==> src/rtl/step_accumulator_5b.sv <==
// Prescaled step accumulator: adds or subtracts `step` once every PRESCALE_DIV enabled clocks.
// Optional build macro STEP_ACC_SAT_EN adds sat_i, which clamps instead of wrapping.
module step_accumulator_5b #(
  parameter int WIDTH        = 5,
  parameter int PRESCALE_DIV = 4
) (
  input  logic             clk,
  input  logic             rst,
  input  logic             en,
  input  logic [WIDTH-1:0] step,
  input  logic             dir,
  input  logic             load,
  input  logic [WIDTH-1:0] load_val,
`ifdef STEP_ACC_SAT_EN
  input  logic             sat_i,
`endif
  output logic [WIDTH-1:0] count,
  output logic             tick_o,
  output logic             wrap_o,
  output logic             zero_o
);

  localparam int PS_W = (PRESCALE_DIV > 1) ? $clog2(PRESCALE_DIV) : 1;
  localparam logic [PS_W-1:0] PS_LAST = PS_W'(PRESCALE_DIV - 1);

  logic [PS_W-1:0]  ps_q, ps_d;
  logic [WIDTH-1:0] count_q, count_d;
  logic             tick_q, tick_d;
  logic             wrap_q, wrap_d;
  logic             sat_en;
  logic             tick_now;
  logic [WIDTH:0]   acc_res;

`ifdef STEP_ACC_SAT_EN
  assign sat_en = sat_i;
`else
  assign sat_en = 1'b0;
`endif

  // Result packs {wrap, value}; on overflow with saturation the value pins at all-ones.
  function automatic logic [WIDTH:0] acc_add(input logic [WIDTH-1:0] a,
                                             input logic [WIDTH-1:0] b,
                                             input logic             sat);
    logic [WIDTH:0] s;
    s = {1'b0, a} + {1'b0, b};
    if (sat && s[WIDTH]) return {1'b1, {WIDTH{1'b1}}};
    return s;
  endfunction

  function automatic logic [WIDTH:0] acc_sub(input logic [WIDTH-1:0] a,
                                             input logic [WIDTH-1:0] b,
                                             input logic             sat);
    logic             borrow;
    logic [WIDTH-1:0] d;
    borrow = (b > a);
    d      = a - b;
    if (sat && borrow) return {1'b1, {WIDTH{1'b0}}};
    return {borrow, d};
  endfunction

  assign tick_now = en && (ps_q == PS_LAST);
  assign acc_res  = dir ? acc_sub(count_q, step, sat_en) : acc_add(count_q, step, sat_en);

  always_comb begin
    ps_d    = ps_q;
    count_d = count_q;
    tick_d  = 1'b0;
    wrap_d  = 1'b0;
    if (load) begin
      // Load wins over a coincident tick and restarts the prescaler.
      count_d = load_val;
      ps_d    = '0;
    end else if (tick_now) begin
      ps_d    = '0;
      count_d = acc_res[WIDTH-1:0];
      tick_d  = 1'b1;
      wrap_d  = acc_res[WIDTH];
    end else if (en) begin
      ps_d = ps_q + PS_W'(1);
    end
  end

  always_ff @(posedge clk or posedge rst) begin
    if (rst) begin
      ps_q    <= '0;
      count_q <= '0;
      tick_q  <= 1'b0;
      wrap_q  <= 1'b0;
    end else begin
      ps_q    <= ps_d;
      count_q <= count_d;
      tick_q  <= tick_d;
      wrap_q  <= wrap_d;
    end
  end

  assign count  = count_q;
  assign tick_o = tick_q;
  assign wrap_o = wrap_q;
  assign zero_o = (count_q == '0);

endmodule
==> config.mk <==
export PLATFORM = asap7
export DESIGN_NAME = step_accumulator_5b
export DESIGN_NICKNAME = d
export VERILOG_FILES = /design/src/rtl/step_accumulator_5b.sv
export SDC_FILE = /design/constraint.sdc
export NUM_CORES = 1
export LEC_CHECK = 0
export BUFFER_PORTS_ARGS = -buffer_cell BUFx2_ASAP7_75t_R
export CAP_MARGIN = 5
export CORE_MARGIN = 1
export CORE_UTILIZATION = 50
export CORNER = BC
export CTS_CLUSTER_DIAMETER = 10
export DETAILED_ROUTE_END_ITERATION = 10
export PLACE_DENSITY = 0.76
export SYNTH_ARGS = -nofsm -noshare
export SYNTH_HDL_FRONTEND = slang
export SYNTH_SLANG_ARGS = --single-unit
==> constraint.sdc <==
# times in ps, capacitances in fF
create_clock -name clk -period 510 [get_ports clk]
set_input_delay 51 -clock clk [delete_from_list [all_inputs] [get_ports clk]]
set_output_delay 51 -clock clk [all_outputs]
set_load 2 [all_outputs]
# After elaboration in Yosys (flattened, before gate mapping)

Cells that the tools add are included.

Add/sub/neg operators: 3
Order comparisons: 1
Equal/unequal tests: 1
Mux-type cells: 10
Reductions and logical operators: 4

Operator list:

| cell                                                           | count |
|---|---|
| 5-bit 2-to-1 mux                                               | 2 |
| 5-bit by 5-bit adder with 6-bit output                         | 1 |
| 2-bit 2-to-1 mux                                               | 3 |
| 6-bit 2-to-1 mux                                               | 1 |
| 5-bit > comparator                                             | 1 |
| 5-bit zero test                                                | 1 |
| 5-bit subtractor                                               | 1 |
| 1-bit 2-to-1 mux                                               | 4 |
| 3-bit nonzero test                                             | 1 |
| 2-bit by 1-bit adder with 2-bit output (second input constant) | 1 |
| 2-bit == test (second input constant)                          | 1 |
| 2-bit nonzero test                                             | 1 |
| 1-bit logical AND                                              | 1 |

Register bits: 9
Input port bits: 15
Output and inout bits: 8
Logic and storage cells: 23

# Depth between registers and ports, before layout

Depth after elaboration: 4
Depth in mapped cells: 7

# Worst setup path after synthesis

Ideal clock, no wire load.

Path kind: reg2reg
Start point: register count_q[1] (netlist: count[1])
End point: register count_q[4] (netlist: count[4])
Arrival: 186.5 ps
Data required time: 504.1 ps
Slack: 317.6 ps
Cell stages (with the launch flop): 7
Path buffers: 0
Clock period less this slack: 192.4 ps
Cells stage by stage: DFFASRHQNx1 -> INVx1 -> FAx1 -> MAJx2 -> AO21x1 -> AO21x1 -> OA211x2

Cells in the longest elaborated chain, start to end: 4
Elaborated cells between the ends (all ways): 5
Classes of those cells: 2 x add/sub; 3 x mux

Ends and longest elaborated chain:

| item                                                                              | RTL line | text |
|---|---|---|
| start: declaration                                                                | 27       | `logic [WIDTH-1:0] count_q, count_d;` |
| start signal: assignment                                                          | 91       | `count_q <= count_d;` |
| 5-bit by 5-bit adder with 6-bit output / 5-bit subtractor (equally long branches) | 45, 56   |  |
| 6-bit 2-to-1 mux (*)                                                              | 62       | `assign acc_res = dir ? acc_sub(count_q, step, sat_en) : acc_add(count_q, step, sat_en);` |
| 5-bit 2-to-1 mux (*)                                                              | 73       | `end else if (tick_now) begin` |
| 5-bit 2-to-1 mux (*)                                                              | 69       | `if (load) begin` |

Every way passes the cells marked *; elsewhere a longest branch is shown, timed or not. The select of a mux whose other input is x is not followed.
A chain may end at the register's enable or synchronous reset.

# Worst setup path in the final report

Ends and elaborated chain as after synthesis.

==> metrics.cfg <==
[run]
maxCapViolCount=0

[synthesis]
synth_warnings=1
ys_seq_area_share_pct=28.6
syn_area_sq_um=11.9
async_flop_share_pct=100
ys.flop_type=DFFASRHQNx1
ys_ff_latch=9
synthCells=93
syn_avg_cell_area_sq_um=0.128
synth.distinct_cells=29

[status]
status=finished, final reports clean

[routing]
drt_iter0_markers=32
ant_nets=0
route.m3.wl_um=115
via_per_inst=6.19
routed_wl_um=240
first_pass_iters=3
drc=0
num_vias=985
wl_m4_um=20
wl_m2_um=90
wl_per_cell_um=1.51

[final_layout]
nets=143
layout_commonest_cell=BUFx2
insertedDiodeCount=0
area_delta_synth_final_pct=25.3
design_area_sq_um=14.9
post-route-util_pct=67.7
drive_gt1_share_pct=46.4
layout.cells.non_filler=159
mostFrequentLayoutCells=BUFx2, INVx1, AO21x1, DFFASRHQNx1, TIEHIx1

[critical_path]
crit_chain=INVx1, FAx1, MAJx2, AO21x1, AO21x1, OA211x2
required_ps=534
cp-start-kind=flop
crit_fanout=6
crit_buf_inv=1
critical-path-max-stage-delay_ps=61
end_kind=flop
crit_family=flip-flops
crit_arrival_ps=226
critPathSlowestCell=DFFASRHQNx1
path_class=flop to flop
cpMostUsedCell=AO21x1

[place]
hpwl_um=195
port_buffers=22
place_area_sq_um=14.6
place_congestion=0.493
dpl.cell_count=155

[global_routing]
gr-usage-all-layers_pct=6.47
grt_start_max_net_pins=11
overflow=0
grt_pass1_wl_um=409
grt_pass1_vias=939

[clock_tree]
cts_setup_buffers=0
clockBufferDepth=2
clk_pin_slew_ps=14
cts_made_buffers=3
htree_num_levels=1
postCtsHoldBufs=0
cts_tree=built
clk_latency_ps=28
cts_num_sinks=9
cts_root_buf=BUFx2
cts_resized=0

[timing]
rsz0062_at_grt=false
finalCriticalPeriod_ps=202
hold_viol_final=0
relSlewSlack_pct=82.7
fin_skew_ps=1.56
slew_viol_final=0
hold_ws_ps=32.4
fmax_ghz=4.96
fin_setup_tns_ps=0
worst_pin_slew_ps=55.3
finalSetupViolCount=0
finalCritPeriodShare_pct=39.6

[die]
core_area_sq_um=22.1
die_w_um=6.88
fp-row-count=17
io_pins=23
die-area_sq_um=47.3
die_y_um=6.88
start_util_pct=54.0

[power]
power_leakage_nw=7.53
powerDensity_nw_per_um2=5320
vdd_drop_max_mv=1.50

[worst_hold_path]
hp-class=input pin to asynchronous set/reset pin

-- synthesized netlist by cell type, types with 2 or more instances --
cell,instances,area (sq um)
AND2x2,8,0.700
AND3x1,3,0.262
AO211x2,2,0.467
AO21x1,9,0.787
AO22x1,2,0.262
DFFASRHQNx1,9,3.41
FAx1,2,0.408
INVx1,18,0.787
MAJx2,4,0.525
NAND2x1,4,0.350
OA211x2,5,0.583
OA21x2,3,0.306
OR3x1,5,0.437
XNOR2x2,4,0.642
-- sequential cells by signal (all words and copies together) (netlist names) --
register	count
count	5
ps_q	2
tick_o	1
wrap_o	1
-- final cells by class --
cell class	count	area, sq um
Clock buffer	4	0.292
Fill cell	133	7.13
Inverter	19	0.846
Multi-Input combinational cell	62	7.39
Sequential cell	9	3.41
Tap cell	34	0.991
Tie cell	9	0.394
Timing Repair Buffer	22	1.60
-- where the power goes --
part | internal, mW | leakage [nW] | switching [mW]
Clock | 0.0104 | 0.174 | 0.00975
Sequential | 0.0214 | 0.999 | 0.00316
Combinational | 0.0184 | 6.36 | 0.0164
-- cell families (layout without fill, tap and decap cells) --
family                   count (synthesis)  count (layout)  share of synthesized area [%]
flip-flops                               9               9                           28.6
AND/OR/NAND/NOR                         23              23                           17.3
adder cells (fa/ha/maj)                  6               6                           7.83
AO/OA/AOI/OAI                           28              28                           30.2
XOR/XNOR                                 5               5                           6.73
other                                    1               9                          0.367
buffers and inverters                   21              45                           8.94
-- routing by layer --
| layer | track usage, % | share of wire, % | up-vias |
|---|---|---|---|
| M2 | 14.6 | 38 | 543 |
| M7 | 0 | 0 | - |
| M1 | - | - | 376 |
| M4 | 1.80 | 8.3 | 11 |
| M5 | 3.15 | 5.4 | 0 |
| M6 | 0 | 0 | 0 |
| M3 | 12.2 | 48 | 55 |
-- final timing paths --
check	from	end	slack [ps]	cells after the start
worst min-delay path	rst	count[3]	32	2
min in group clk	load_val[1]	count[1]	33	2
worst min register to register	ps_q[1]	ps_q[1]	61	3
max in group asynchronous	rst	ps_q[1]	466	2
worst max register to register	count[1]	count[4]	308	6
worst max-delay path	count[1]	count[4]	308	6
-- through the flow --
step	worst slack (ps)	power, mW
floorplan	318	0.0525
finish	308	0.0795
CTS	309	0.0795
global route	305	0.0822
global placement	311	0.0593
detailed placement	309	0.0596
(Power assumes the default switching activity.)
